[src/rtl/pulse_period_monitor.sv]
// Measures clk cycles between rising edges of pulse_in, declares lock on a stable period and flags stream loss.
// Optional PULSE_SYNC_EN: inserts a two-flop synchronizer ahead of edge detection (adds 2 cycles of latency).
module pulse_period_monitor #(
    parameter int CNT_W      = 8,
    parameter int EXPECTED   = 6,
    parameter int TOLERANCE  = 0,
    parameter int LOCK_COUNT = 3,
    parameter int TIMEOUT    = 255
) (
    input  logic             clk,
    input  logic             rst,
    input  logic             pulse_in,
    output logic [CNT_W-1:0] period,
    output logic             period_valid,
    output logic             locked,
    output logic             timeout,
    output logic [3:0]       edge_count
);

    localparam logic [CNT_W-1:0] TO_V   = CNT_W'(TIMEOUT);
    localparam logic [CNT_W-1:0] EXP_V  = CNT_W'(EXPECTED);
    localparam logic [CNT_W-1:0] TOL_V  = CNT_W'(TOLERANCE);
    localparam logic [3:0]       LOCK_V = 4'(LOCK_COUNT);

    typedef enum logic [1:0] {S_WAIT, S_MEAS, S_LOCK, S_LOST} state_t;

    state_t           state_reg, state_next;
    logic [CNT_W-1:0] cnt_reg, cnt_next;
    logic [3:0]       match_reg, match_next;
    logic [CNT_W-1:0] period_reg, period_next;
    logic             valid_reg, valid_next;
    logic             locked_reg, timeout_reg;
    logic [3:0]       edge_count_reg;
    logic             prev_reg;
    logic             pulse_s;
    logic             edge_det;
    logic [CNT_W-1:0] diff;
    logic             is_match;
    logic             at_limit;

`ifdef PULSE_SYNC_EN
    logic [1:0] sync_reg;

    // Both stages reset high so a level held across reset is not seen as an edge.
    always_ff @(posedge clk) begin
        if (!rst) sync_reg <= 2'b11;
        else      sync_reg <= {sync_reg[0], pulse_in};
    end
    assign pulse_s = sync_reg[1];
`else
    assign pulse_s = pulse_in;
`endif

    assign edge_det = pulse_s & ~prev_reg;
    assign at_limit = (cnt_reg == TO_V);
    assign diff     = (cnt_reg >= EXP_V) ? (cnt_reg - EXP_V) : (EXP_V - cnt_reg);
    assign is_match = (diff <= TOL_V);

    always_comb begin
        cnt_next = cnt_reg;
        if (edge_det)      cnt_next = {{(CNT_W-1){1'b0}}, 1'b1};
        else if (!at_limit) cnt_next = cnt_reg + 1'b1;
    end

    always_comb begin
        state_next  = state_reg;
        match_next  = match_reg;
        period_next = period_reg;
        valid_next  = 1'b0;
        case (state_reg)
            S_WAIT: begin
                if (edge_det) state_next = S_MEAS;
            end
            S_MEAS: begin
                if (edge_det) begin
                    period_next = cnt_reg;
                    valid_next  = 1'b1;
                    if (is_match) begin
                        if ((match_reg + 4'd1) >= LOCK_V) begin
                            match_next = LOCK_V;
                            state_next = S_LOCK;
                        end else begin
                            match_next = match_reg + 4'd1;
                        end
                    end else begin
                        match_next = 4'd0;
                    end
                end else if (at_limit) begin
                    state_next = S_LOST;
                end
            end
            S_LOCK: begin
                if (edge_det) begin
                    period_next = cnt_reg;
                    valid_next  = 1'b1;
                    if (!is_match) begin
                        match_next = 4'd0;
                        state_next = S_MEAS;
                    end
                end else if (at_limit) begin
                    state_next = S_LOST;
                end
            end
            S_LOST: begin
                // The gap that ended here is not a period, so nothing is reported.
                if (edge_det) begin
                    match_next = 4'd0;
                    state_next = S_MEAS;
                end
            end
            default: state_next = S_WAIT;
        endcase
    end

    always_ff @(posedge clk) begin
        if (!rst) begin
            state_reg      <= S_WAIT;
            cnt_reg        <= '0;
            match_reg      <= 4'd0;
            period_reg     <= '0;
            valid_reg      <= 1'b0;
            locked_reg     <= 1'b0;
            timeout_reg    <= 1'b0;
            edge_count_reg <= 4'd0;
            prev_reg       <= 1'b1;
        end else begin
            state_reg      <= state_next;
            cnt_reg        <= cnt_next;
            match_reg      <= match_next;
            period_reg     <= period_next;
            valid_reg      <= valid_next;
            locked_reg     <= (state_next == S_LOCK);
            timeout_reg    <= (state_next == S_LOST);
            edge_count_reg <= edge_count_reg + {3'b000, edge_det};
            prev_reg       <= pulse_s;
        end
    end

    assign period       = period_reg;
    assign period_valid = valid_reg;
    assign locked       = locked_reg;
    assign timeout      = timeout_reg;
    assign edge_count   = edge_count_reg;

endmodule

[config.mk]
export PLATFORM = ihp-sg13g2
export DESIGN_NAME = pulse_period_monitor
export DESIGN_NICKNAME = d
export VERILOG_FILES = /design/src/rtl/pulse_period_monitor.sv
export SDC_FILE = /design/constraint.sdc
export NUM_CORES = 1
export LEC_CHECK = 0
export ABC_CLOCK_PERIOD_IN_PS = 1000
export BUFFER_PORTS_ARGS = -buffer_cell sg13g2_buf_2
export CORE_UTILIZATION = 35
export DETAILED_ROUTE_END_ITERATION = 16
export GPL_TIMING_DRIVEN = 0
export PLACE_DENSITY = 0.62
export RECOVER_POWER = 50
export SYNTH_ARGS = -nofsm -noshare
export SYNTH_HDL_FRONTEND = slang
export SYNTH_SLANG_ARGS = --single-unit
[constraint.sdc]
create_clock -name clk -period 1 [get_ports clk]
set_input_delay 0.05 -clock clk [delete_from_list [all_inputs] [get_ports clk]]
set_output_delay 0.05 -clock clk [all_outputs]
set_load 0.05 [all_outputs]
==> parameters.txt, run 1 <==
Parameter                              Value

Floorplanning
  Overall die area    14450 um2
  Initial Util    36.16%
  Tapcell Cnt    0
  Die boundary width    120.2 um
  Number of rows created at floorplan    22
  Overall die height    120.2 um
  I/O pins    18
  Core area    7025 um2

Timing
  Post-route setup TNS    -0.004759 ns
  Final Skew    0.003502 ns
  Number of max-fanout violations in the final report    0
  Final count of hold timing violations    0
  Upper clock frequency limit    0.9953 GHz
  Final period demand of the worst path    1.005 ns
  RSZ-0062 raised after global routing    yes
  Portion of the clock cycle consumed by the worst path in the final layout    100.5%
  Max Slew Vio Count    0
  Final critical-path setup slack    -0.004759 ns
  Normalized max-slew margin    91.14%
  Setup Viol. Count Final    1
  Worst Tran Pin Value    0.2222 ns

Synth
  Share of the synthesized area in the top cell type    54.00%
  Cell types with the largest area share after synthesis    sg13g2_dfrbpq_1 54%, sg13g2_a21oi_1 5.4%, sg13g2_nand2b_1 4.6%
  Count of different cell masters after synthesis    29
  Gate count after technology mapping    148
  Library cell with the largest summed area after synthesis    sg13g2_dfrbpq_1
  Number of register bits inferred by synthesis    28
  Average footprint of a synthesized cell    17.16 um2
  Combined area of all synthesized cells    2540 um2
  Yosys warning count    1
  Sequential element share of the synthesized area    54.00%

CTS
  Number of clock sinks    28
  TritonCTS clock tree    done
  Number of clock buffers inserted by TritonCTS    5
  CTS hold repair buffers    0
  Latest clock arrival within the worst-skew pair    0.20 ns
  H-tree Lvls    2
  Root buffer cell    sg13g2_buf_4
  Clock Pin Slew Worst Setup and Hold Paths    0.05 ns
  Clock Path Buffers    2

Flow run
  Total of max-cap violations    0

Worst setup path
  Path type of the worst setup path    flip-flop to flip-flop
  Signal arrival time at the worst endpoint    1.08 ns
  Gate family responsible for the most delay along the worst path    simple AND/OR/NAND/NOR gates
  Buf+Inv Stages, Crit Path    1
  Required time of the critical path    1.08 ns
  Critical path, cell by cell    nor4_2 > nand4_1 > buf_4 > o21ai_1 > a221oi_1 > nor3_2
  Kind of start point of the critical path    flip-flop
  Library cell contributing the largest single delay on the critical path    sg13g2_dfrbpq_2
  Category of the worst setup path capture point    flip-flop
  Worst Path Max Fanout    8
  CP max stage delay    0.21 ns

Final layout
  Synthesis-to-layout area growth    25.07%
  Final cell count without fillers    212
  Share of layout cells above drive strength 1    24.06%
  Final Util    45.22%
  Total inserted antenna cells    0
  Nets    217

Power
  Leakage component of the power    251.0 nW
  Maximum resistive drop on vdd    0.004329 V
  Power per unit of standard cell area    640.1 nW/um2

GRT
  Via count of the first global-routing pass    1131
  Aggregate global-route resource usage    4.129%
  Maximum number of pins on one net before global-route repair    9
  Wire length of the first global-routing pass    6.602 mm
  Antenna violations before repair    0
  Gr ovfl total    0

Route
  Number of violations reported at the end of detailed-routing iteration 0    38
  Number of vias per cell after detailed routing    5.160
  Aggregate routed wire length    4.164 mm
  Metal2 wire length    2.485 mm
  Number of detailed-routing iterations run before antenna repair    4
  Antenna-violating nets left    0
  Vias    1094
  DRC    0
  Wire length on Metal4    96 um
  Uppermost routed layer    Metal4
  Detailed-routed wire length on Metal3    1.582 mm
  Avg WL per Cell    19.64 um

Outcome
  Status    finished, violations left
  Failing checks    setup timing

Placed design
  Count of buffers from port buffering    17
  Final weighted congestion in routability-driven placement    0.4355
  Sum of net half-perimeters after detailed placement    3.098 mm
  Minimum setup slack after placement    -0.3256 ns
  Placed insts    198

Min path
  Hold crit path type    primary input to flip-flop
[synth_stat cells, drive strengths merged]
library cell	instances
dfrbpq	28
a21oi	17
nand2	15
nor2	15
nand2b	13
buf	8
nor3	7
o21ai	7
inv	6
nand4	6
xor2	6
nand3	5
and2	3
a221oi	2
nor2b	2
xnor2	2
and3	1
nand3b	1
nor4	1
or2	1
or3	1
tiehi	1
[final timing paths]
| kind | cells after the start | slack [ns] | from | end |
|---|---|---|---|---|
| max | 6 | -0.005 | cnt_reg[7] | match_reg[1] |
| min | 2 | 0.03 | pulse_in | prev_reg |
| max reg2reg | 6 | -0.005 | cnt_reg[7] | match_reg[1] |
| min reg2reg | 2 | 0.30 | period[2] | period[2] |
[area by class of cell]
cell class                      count  area, um2
Multi-Input combinational cell    105       1067
Fill cell                         445       3848
Timing Repair Buffer               35      339.3
Clock buffer                        5      72.58
Inverter                            6      36.29
Tie cell                           28      203.2
Buffer                              5      68.95
Sequential cell                    28       1390
[layer usage]
metal / up-vias / global-route usage [%]
Metal4: 0 / 0.03311
Metal1: 621 / -
Metal5: - / 0
Metal2: 455 / 10.70
Metal3: 18 / 6.310
[logic make-up (layout without fill, tap and decap cells)]
| kind of cell | count (synthesis) | in the layout | share of synthesized area (%) |
|---|---|---|---|
| AOI/OAI and AO/OA | 26 | 26 | 10.14 |
| xor gates and xnor gates | 8 | 8 | 4.571 |
| buffers and inverters | 14 | 51 | 6.000 |
| DFF | 28 | 28 | 54.00 |
| other | 1 | 28 | 0.2857 |
| and+or+nand+nor | 71 | 71 | 25.00 |
[power by group]
part	switching [mW]	internal, mW	total [mW]
Combinational	0.0496	0.0305	0.0801
Clock	0.229	0.185	0.414
Sequential	0.0129	1.53	1.54
[placed cells by master, fill, tap and decap left out, types with 6 or more instances in the layout]
cell type | synthesis | routed
sg13g2_tiehi | 1 | 28
sg13g2_buf_1 | 1 | 24
sg13g2_dfrbpq_1 | 28 | 18
sg13g2_nor2_1 | 14 | 14
sg13g2_nand2b_1 | 13 | 13
sg13g2_nand2_1 | 15 | 10
sg13g2_a21oi_1 | 15 | 10
sg13g2_dfrbpq_2 | 0 | 10
sg13g2_buf_4 | 3 | 8
sg13g2_buf_2 | 2 | 8
sg13g2_o21ai_1 | 7 | 7
sg13g2_a21oi_2 | 2 | 7
sg13g2_nand4_1 | 6 | 6
sg13g2_xor2_1 | 6 | 6
[metrics by stage]
step	cell area, um2	hold slack [ns]	power (mW)
3_5_place_dp	2934	0.2367	1.628
6_report	3177	0.02587	2.034
5_1_grt	3177	0.02888	2.100
3_3_place_gp	2890	0.2330	1.624
2_1_floorplan	2736	0.1233	1.606
4_1_cts	3106	0.02277	2.044
[repair_timing]
action                                  4_1_cts  5_1_grt
endpoints found under the setup margin       20       21
setup buffers                                 3        9
endpoints found under the hold margin         0        0
pin swaps                                     6       12
gates resized for setup                      23       16
[worst reg2reg max path, stage delays in order (launching register included)]
cell and delay, ns:
sg13g2_dfrbpq_2 0.21, sg13g2_nor4_2 0.14, sg13g2_nand4_1 0.12, sg13g2_buf_4 0.12
sg13g2_o21ai_1 0.10, sg13g2_a221oi_1 0.11, sg13g2_nor3_2 0.07
No activity file was read; power rests on OpenSTA's default activity.
==> run 2, diff against run 1 <==
==> constraint.sdc (replaced) <==
create_clock -name clk -period 1 [get_ports clk]
set_input_delay 0 -clock clk [delete_from_list [all_inputs] [get_ports clk]]
set_output_delay 0 -clock clk [all_outputs]
set_load 0.05 [all_outputs]
==> run 2 against run 1 <==
Against the previous run: the flow still finishes with violations (setup timing); critical endpoint unchanged; largest power group unchanged; global-route usage about the same; sequential power about the same; critical path depth unchanged; first-iteration DRC count up 42%; routed wire length up 0.72%; register-to-register slack about the same; sequential share of layout area down 0.59 points; cell count up 1.4%; utilization up 0.62 points.
==> parameters.txt, run 2 (same netlist as run 1, synthesis figures left out) <==
Parameter                              Value

Outcome
  Status    finished, violations left (unchanged)
  Failing checks    setup timing (unchanged)

Route
  Vias    1091 (was 1094)
  Number of vias per cell after detailed routing    5.074 (was 5.160)
  DRC    0 (unchanged)
  Avg WL per Cell    19.51 um (was 19.64 um)
  Aggregate routed wire length    4.194 mm (was 4.164 mm)
  Uppermost routed layer    Metal4 (unchanged)
  Metal2 wire length    2.553 mm (was 2.485 mm)
  Wire length on Metal4    62 um (was 96 um)
  Number of violations reported at the end of detailed-routing iteration 0    54 (was 38)
  Detailed-routed wire length on Metal3    1.578 mm (was 1.582 mm)
  Antenna-violating nets left    0 (unchanged)
  Number of detailed-routing iterations run before antenna repair    4 (unchanged)

Timing
  Final period demand of the worst path    1.006 ns (was 1.005 ns)
  Setup Viol. Count Final    1 (unchanged)
  Portion of the clock cycle consumed by the worst path in the final layout    100.6% (was 100.5%)
  RSZ-0062 raised after global routing    yes (unchanged)
  Final critical-path setup slack    -0.005710 ns (was -0.004759 ns)
  Post-route setup TNS    -0.005710 ns (was -0.004759 ns)
  Upper clock frequency limit    0.9943 GHz (was 0.9953 GHz)
  Final count of hold timing violations    0 (unchanged)
  Max Slew Vio Count    0 (unchanged)
  Final Hold Slack    0.1605 ns (was 0.02587 ns)
  Normalized max-slew margin    91.14% (unchanged)
  Worst Tran Pin Value    0.2222 ns (unchanged)
  Final Skew    0.002880 ns (was 0.003502 ns)
  Number of max-fanout violations in the final report    0 (unchanged)

Placed design
  Cell Area, Placed    2934 um2 (unchanged)
  Final weighted congestion in routability-driven placement    0.4355 (unchanged)
  Count of buffers from port buffering    17 (unchanged)
  Minimum setup slack after placement    -0.3256 ns (unchanged)
  Sum of net half-perimeters after detailed placement    3.098 mm (unchanged)

GRT
  Gr ovfl total    0 (unchanged)
  Maximum number of pins on one net before global-route repair    9 (unchanged)
  Wire length of the first global-routing pass    6.660 mm (was 6.602 mm)
  Via count of the first global-routing pass    1145 (was 1131)
  Antenna violations before repair    0 (unchanged)
  Aggregate global-route resource usage    4.150% (was 4.129%)

Flow run
  Total of max-cap violations    0 (unchanged)

Floorplanning
  Overall die area    14450 um2 (unchanged)
  Core area    7025 um2 (unchanged)
  Tapcell Cnt    0 (unchanged)
  Number of rows created at floorplan    22 (unchanged)
  Die boundary width    120.2 um (unchanged)
  Overall die height    120.2 um (unchanged)
  I/O pins    18 (unchanged)
  Initial Util    36.16% (unchanged)

Final layout
  Share of layout cells above drive strength 1    23.26% (was 24.06%)
  Filler cell count in the final layout    437 (was 445)
  Leading cell type in the layout, fill and taps excluded    sg13g2_tiehi (unchanged)
  Register Area    1390 um2 (unchanged)
  Highest-count cells in the layout ignoring fill and taps    28 x sg13g2_tiehi, 24 x sg13g2_buf_1, 18 x sg13g2_dfrbpq_1 (unchanged)
  Area taken by multi-input logic gates    1061 um2 (was 1067 um2)
  Total inserted antenna cells    0 (unchanged)
  Nets    220 (was 217)
  Synthesis-to-layout area growth    26.79% (was 25.07%)
  Finished Cell Area    3221 um2 (was 3177 um2)

Power
  Power per unit of standard cell area    633.0 nW/um2 (was 640.1 nW/um2)
  Clock group share of total power    20.2% (was 20.4%)
  Leakage component of the power    249.7 nW (was 251.0 nW)
  Switching share of total power    14.19% (was 14.33%)
  Power share of the combinational group    4.3% (was 3.9%)
  Cell-internal power    1.749 mW (was 1.742 mW)
  Switch Pwr    0.2893 mW (was 0.2913 mW)
  Register share of total power    75.5% (was 75.7%)
  Maximum resistive drop on vdd    0.004259 V (was 0.004329 V)

CTS
  H-tree Lvls    2 (unchanged)
  Root buffer cell    sg13g2_buf_4 (unchanged)
  Latest clock arrival within the worst-skew pair    0.20 ns (about the same)
  TritonCTS clock tree    done (unchanged)
  Number of clock sinks    28 (unchanged)
  Clock Pin Slew Worst Setup and Hold Paths    0.05 ns (about the same)
  Number of clock buffers inserted by TritonCTS    5 (unchanged)
  Clock Path Buffers    2 (unchanged)

Worst setup path
  Category of the worst setup path capture point    flip-flop (unchanged)
  Kind of start point of the critical path    flip-flop (unchanged)
  Required time of the critical path    1.07 ns (was 1.08 ns)
  Path type of the worst setup path    flip-flop to flip-flop (unchanged)
  Signal arrival time at the worst endpoint    1.08 ns (about the same)
  Worst Path Max Fanout    8 (unchanged)

Min path
  Hold crit path type    primary input to flip-flop (unchanged)
==> run 2: cell count changes in the layout (fill, tap and decap cells not counted) <==
| cell | delta |
|---|---|
| sg13g2_a21oi_1 | +1 |
| sg13g2_a21oi_2 | -1 |
| sg13g2_dlygate4sd3_1 | +3 |
==> run 2: routing by layer <==
| metal | GRT usage, % | up-vias |
|---|---|---|
| Metal3 | 6.335 | 14 |
| Metal4 | 0.03311 | 0 |
| Metal5 | 0 | - |
| Metal1 | - | 627 |
| Metal2 | 10.76 | 450 |
==> run 2: power by group through the flow <==
stage                     logic, mW  registers, mW  clock network (mW)
after global routing         0.0980           1.54               0.471
after CTS                    0.0808           1.54               0.432
after detailed placement     0.0711           1.56                   0
final                        0.0876           1.54               0.412
after floorplan              0.0474           1.56                   0
after global placement       0.0675           1.56                   0
==> run 2: worst paths after layout <==
check | start | to | slack (ns) | cells past startpoint
worst min-delay path | pulse_in | edge_count[0] | 0.16 | 5
worst min register to register | period[2] | period[2] | 0.30 | 2
worst max-delay path | cnt_reg[7] | match_reg[1] | -0.006 | 6
worst max register to register | cnt_reg[7] | match_reg[1] | -0.006 | 6
==> run 2: metrics by stage <==
step | instances | power [mW] | util, %
after detailed placement | 198 | 1.628 | 41.76
after global routing | 215 | 2.107 | 45.84
after global placement | 192 | 1.624 | 41.14
final | 215 | 2.039 | 45.84
after floorplan | 175 | 1.606 | -
after CTS | 208 | 2.051 | 44.91
==> run 2: layout make-up <==
type | count | share of cell area (%)
Buffer | 5 | 2.197
Multi-Input combinational cell | 105 | 32.96
Clock buffer | 5 | 2.254
Sequential cell | 28 | 43.15
Inverter | 6 | 1.127
Tie cell | 28 | 6.310
Timing Repair Buffer | 38 | 12.00
==> run 2: worst max-delay path, cell delays in order, from the launching register on <==
cell and delay [ns]:
sg13g2_dfrbpq_2 0.21, sg13g2_nor4_2 0.14, sg13g2_nand4_1 0.12, sg13g2_buf_4 0.12, sg13g2_o21ai_1 0.10, sg13g2_a221oi_1 0.11
sg13g2_nor3_2 0.07
==> run 2: repair_timing <==
item                                   in CTS  in global routing
resized for setup                          23                 15
pin swaps                                   6                 12
endpoints found under the hold margin       2                  0
setup buffers                               3                  9
setup endpoints to repair                  20                 21
hold buffers                                3                  0
==> run 3, diff against run 2 <==
--- a/config.mk
+++ b/config.mk
@@ -7,10 +7,10 @@
 export LEC_CHECK = 0
 export ABC_CLOCK_PERIOD_IN_PS = 1000
 export BUFFER_PORTS_ARGS = -buffer_cell sg13g2_buf_2
-export CORE_UTILIZATION = 35
+export CORE_UTILIZATION = 56
 export DETAILED_ROUTE_END_ITERATION = 16
 export GPL_TIMING_DRIVEN = 0
-export PLACE_DENSITY = 0.62
+export PLACE_DENSITY = 0.82
 export RECOVER_POWER = 50
 export SYNTH_ARGS = -nofsm -noshare
 export SYNTH_HDL_FRONTEND = slang
==> run 3 against run 2 <==
Against the previous run: the flow still finishes with violations (setup timing); worst hold slack worse by 0.013 ns; clock power is 20% lower; setup slack better by 0.00099 ns; total power is 4.3% lower; register-to-register slack hardly changed; utilization is 32 points higher; first-iteration DRC count is 24% higher; non-clock buffer count is 9 higher; sequential cell count stayed put; critical path type unchanged.
==> parameters.txt, run 3 (same netlist as run 1, synthesis figures left out) <==
Parameter                              Value

Outcome
  Status    finished, violations left (unchanged)
  Failing checks    setup timing (unchanged)

Power
  Switching share of total power    15.08% (was 14.19%)
  Cell-internal power    1.657 mW (was 1.749 mW)
  Leakage component of the power    82.84 nW (was 249.7 nW)
  Power per unit of standard cell area    587.1 nW/um2 (was 633.0 nW/um2)
  Switch Pwr    0.2944 mW (was 0.2893 mW)
  Clock group share of total power    16.8% (was 20.2%)
  Power share of the combinational group    5.2% (was 4.3%)
  Maximum resistive drop on vdd    0.004816 V (was 0.004259 V)
  Register share of total power    78.0% (was 75.5%)

Placed design
  Count of buffers from port buffering    17 (unchanged)
  Placed insts    198 (unchanged)
  Final weighted congestion in routability-driven placement    0.4741 (was 0.4355)
  Sum of net half-perimeters after detailed placement    3.122 mm (was 3.098 mm)

Route
  Uppermost routed layer    Metal4 (unchanged)
  Number of vias per cell after detailed routing    5.558 (was 5.074)
  Number of violations reported at the end of detailed-routing iteration 0    67 (was 54)
  DRC    0 (unchanged)
  Avg WL per Cell    20.33 um (was 19.51 um)
  Aggregate routed wire length    4.555 mm (was 4.194 mm)
  Metal2 wire length    2.647 mm (was 2.553 mm)
  Detailed-routed wire length on Metal3    1.724 mm (was 1.578 mm)
  Wire length on Metal4    183 um (was 62 um)
  Number of detailed-routing iterations run before antenna repair    4 (unchanged)
  Antenna-violating nets left    0 (unchanged)
  Vias    1245 (was 1091)

Worst setup path
  Library cell contributing the largest single delay on the critical path    sg13g2_dfrbpq_2 (unchanged)
  Path type of the worst setup path    flip-flop to flip-flop (unchanged)
  Required time of the critical path    1.09 ns (was 1.07 ns)
  Internal reg-to-reg setup slack    -0.005 ns (was -0.006 ns)
  Buf+Inv Stages, Crit Path    1 (unchanged)
  Worst R2R Start    cnt_reg[7] (unchanged)
  Launch point of the worst path    cnt_reg[7] (unchanged)
  Gate family responsible for the most delay along the worst path    simple AND/OR/NAND/NOR gates (unchanged)
  Worst Path Max Fanout    8 (unchanged)
  CP max stage delay    0.22 ns (was 0.21 ns)
  Capture point of the worst reg-to-reg path    match_reg[1] (unchanged)
  Signal arrival time at the worst endpoint    1.10 ns (was 1.08 ns)
  Path length in cells of the critical path    6 (unchanged)
  End of the critical path    match_reg[1] (unchanged)
  Category of the worst setup path capture point    flip-flop (unchanged)
  Reg2Reg Depth    6 (unchanged)
  Critical path, cell by cell    nor4_2 > nand4_1 > buf_4 > o21ai_1 > a221oi_1 > nor3_2 (unchanged)
  Kind of start point of the critical path    flip-flop (unchanged)

Timing
  Final period demand of the worst path    1.005 ns (was 1.006 ns)
  Final count of hold timing violations    0 (unchanged)
  Setup Viol. Count Final    1 (unchanged)
  Portion of the clock cycle consumed by the worst path in the final layout    100.5% (was 100.6%)
  Number of max-fanout violations in the final report    0 (unchanged)
  Post-route setup TNS    -0.004719 ns (was -0.005710 ns)
  Normalized max-slew margin    90.81% (was 91.14%)
  Worst Tran Pin Value    0.2305 ns (was 0.2222 ns)
  Final critical-path setup slack    -0.004719 ns (was -0.005710 ns)
  Final Skew    0.003368 ns (was 0.002880 ns)
  Upper clock frequency limit    0.9953 GHz (was 0.9943 GHz)
  RSZ-0062 raised after global routing    yes (unchanged)
  Max Slew Vio Count    0 (unchanged)

CTS
  Clock Path Buffers    2 (unchanged)
  Root buffer cell    sg13g2_buf_2 (was sg13g2_buf_4)
  Number of clock sinks    28 (unchanged)
  H-tree Lvls    2 (unchanged)
  TritonCTS clock tree    done (unchanged)
  Latest clock arrival within the worst-skew pair    0.21 ns (was 0.20 ns)
  Clock Pin Slew Worst Setup and Hold Paths    0.08 ns (was 0.05 ns)
  Number of clock buffers inserted by TritonCTS    5 (unchanged)

GRT
  Antenna violations before repair    0 (unchanged)
  Via count of the first global-routing pass    1183 (was 1145)
  Wire length of the first global-routing pass    7.221 mm (was 6.660 mm)
  Maximum number of pins on one net before global-route repair    9 (unchanged)
  Gr ovfl total    0 (unchanged)
  Aggregate global-route resource usage    6.169% (was 4.150%)

Final layout
  Leading cell type in the layout, fill and taps excluded    sg13g2_buf_1 (was sg13g2_tiehi)
  Share of layout cells above drive strength 1    24.11% (was 23.26%)
  Total inserted antenna cells    0 (unchanged)
  Nets    229 (was 220)
  Synthesis-to-layout area growth    30.86% (was 26.79%)
  Filler cell count in the final layout    175 (was 437)
  Final cell count without fillers    224 (was 215)
  Highest-count cells in the layout ignoring fill and taps    32 x sg13g2_buf_1, 28 x sg13g2_tiehi, 18 x sg13g2_dfrbpq_1 (was 28 x sg13g2_tiehi, 24 x sg13g2_buf_1, 18 x sg13g2_dfrbpq_1)

Floorplanning
  Overall die height    102.4 um (was 120.2 um)
  Overall die area    10480 um2 (was 14450 um2)
  Tapcell Cnt    0 (unchanged)
  Die boundary width    102.4 um (was 120.2 um)
  Initial Util    59.25% (was 36.16%)
  Number of rows created at floorplan    17 (was 22)
  I/O pins    18 (unchanged)
  Core area    4287 um2 (was 7025 um2)

Flow run
  Total of max-cap violations    0 (unchanged)

Min path
  Hold crit path type    primary input to flip-flop (unchanged)
[run 3: changes by cell type in the layout (fill, tap and decap cells not counted), sizes merged]
cell | previous run | this run
buf | 45 | 54
[run 3: worst min-delay path by stage]
| stage | start | to | slack, ns | depth (start not counted) |
|---|---|---|---|---|
| after floorplan | rst | prev_reg | 0.07 | 1 |
| after global placement | pulse_in | prev_reg | 0.18 | 2 |
| after detailed placement | pulse_in | prev_reg | 0.19 | 2 |
| after CTS | pulse_in | edge_count[0] | 0.13 | 5 |
| after global routing | pulse_in | edge_count[0] | 0.16 | 5 |
| final | pulse_in | edge_count[0] | 0.15 | 5 |
[run 3: power groups by stage]
stage	sequential [mW]	clock, mW	combinational [mW]
2_1_floorplan	1.56	0	0.0474
3_3_place_gp	1.56	0	0.0661
3_5_place_dp	1.56	0	0.0693
4_1_cts	1.52	0.337	0.0819
5_1_grt	1.52	0.380	0.110
6_report	1.52	0.328	0.101
[run 3: metal layers]
metal	global-route usage [%]	vias up
Metal5	0	-
Metal2	17.57	553
Metal3	8.119	45
Metal4	0.3728	0
Metal1	-	647
[run 3: area by class of cell]
class,instances,area (um2),share of cell area [%]
flip-flops and latches,28,1390,41.81
tie cells,28,203.2,6.114
multi-input cells,105,1072,32.26
plain buffers,5,70.76,2.129
inverters,6,36.29,1.092
clock buffers,5,45.36,1.365
repair buffers,47,506.2,15.23
[run 3: through the flow]
| step | total power, mW | worst slack (ns) | area, um2 | hold WS, ns | utilization (%) |
|---|---|---|---|---|---|
| after floorplan | 1.606 | 0.05473 | 2736 | 0.07329 | - |
| after global placement | 1.622 | -0.02355 | 2890 | 0.1761 | 67.41 |
| after detailed placement | 1.625 | -0.3058 | 2934 | 0.1854 | 68.43 |
| after CTS | 1.942 | -0.02578 | 3188 | 0.1278 | 74.35 |
| after global routing | 2.009 | -0.1070 | 3324 | 0.1644 | 77.53 |
| final | 1.952 | -0.004719 | 3324 | 0.1473 | 77.53 |
[run 3: what timing repair did]
item / 4_1_cts / 5_1_grt
resized for setup: 22 / 22
hold buffers: 3 / 0
setup buffers: 11 / 11
gates cloned: 0 / 0
pin swaps: 4 / 15
setup endpoints to repair: 20 / 22
hold endpoints to repair: 5 / 0
[run 3: worst min-delay path: cells and delay by family]
kind	cells	cell delay (ns)
XOR/XNOR	1	0.08
buffers and inverters	2	0.16
AND/OR/NAND/NOR	2	0.10
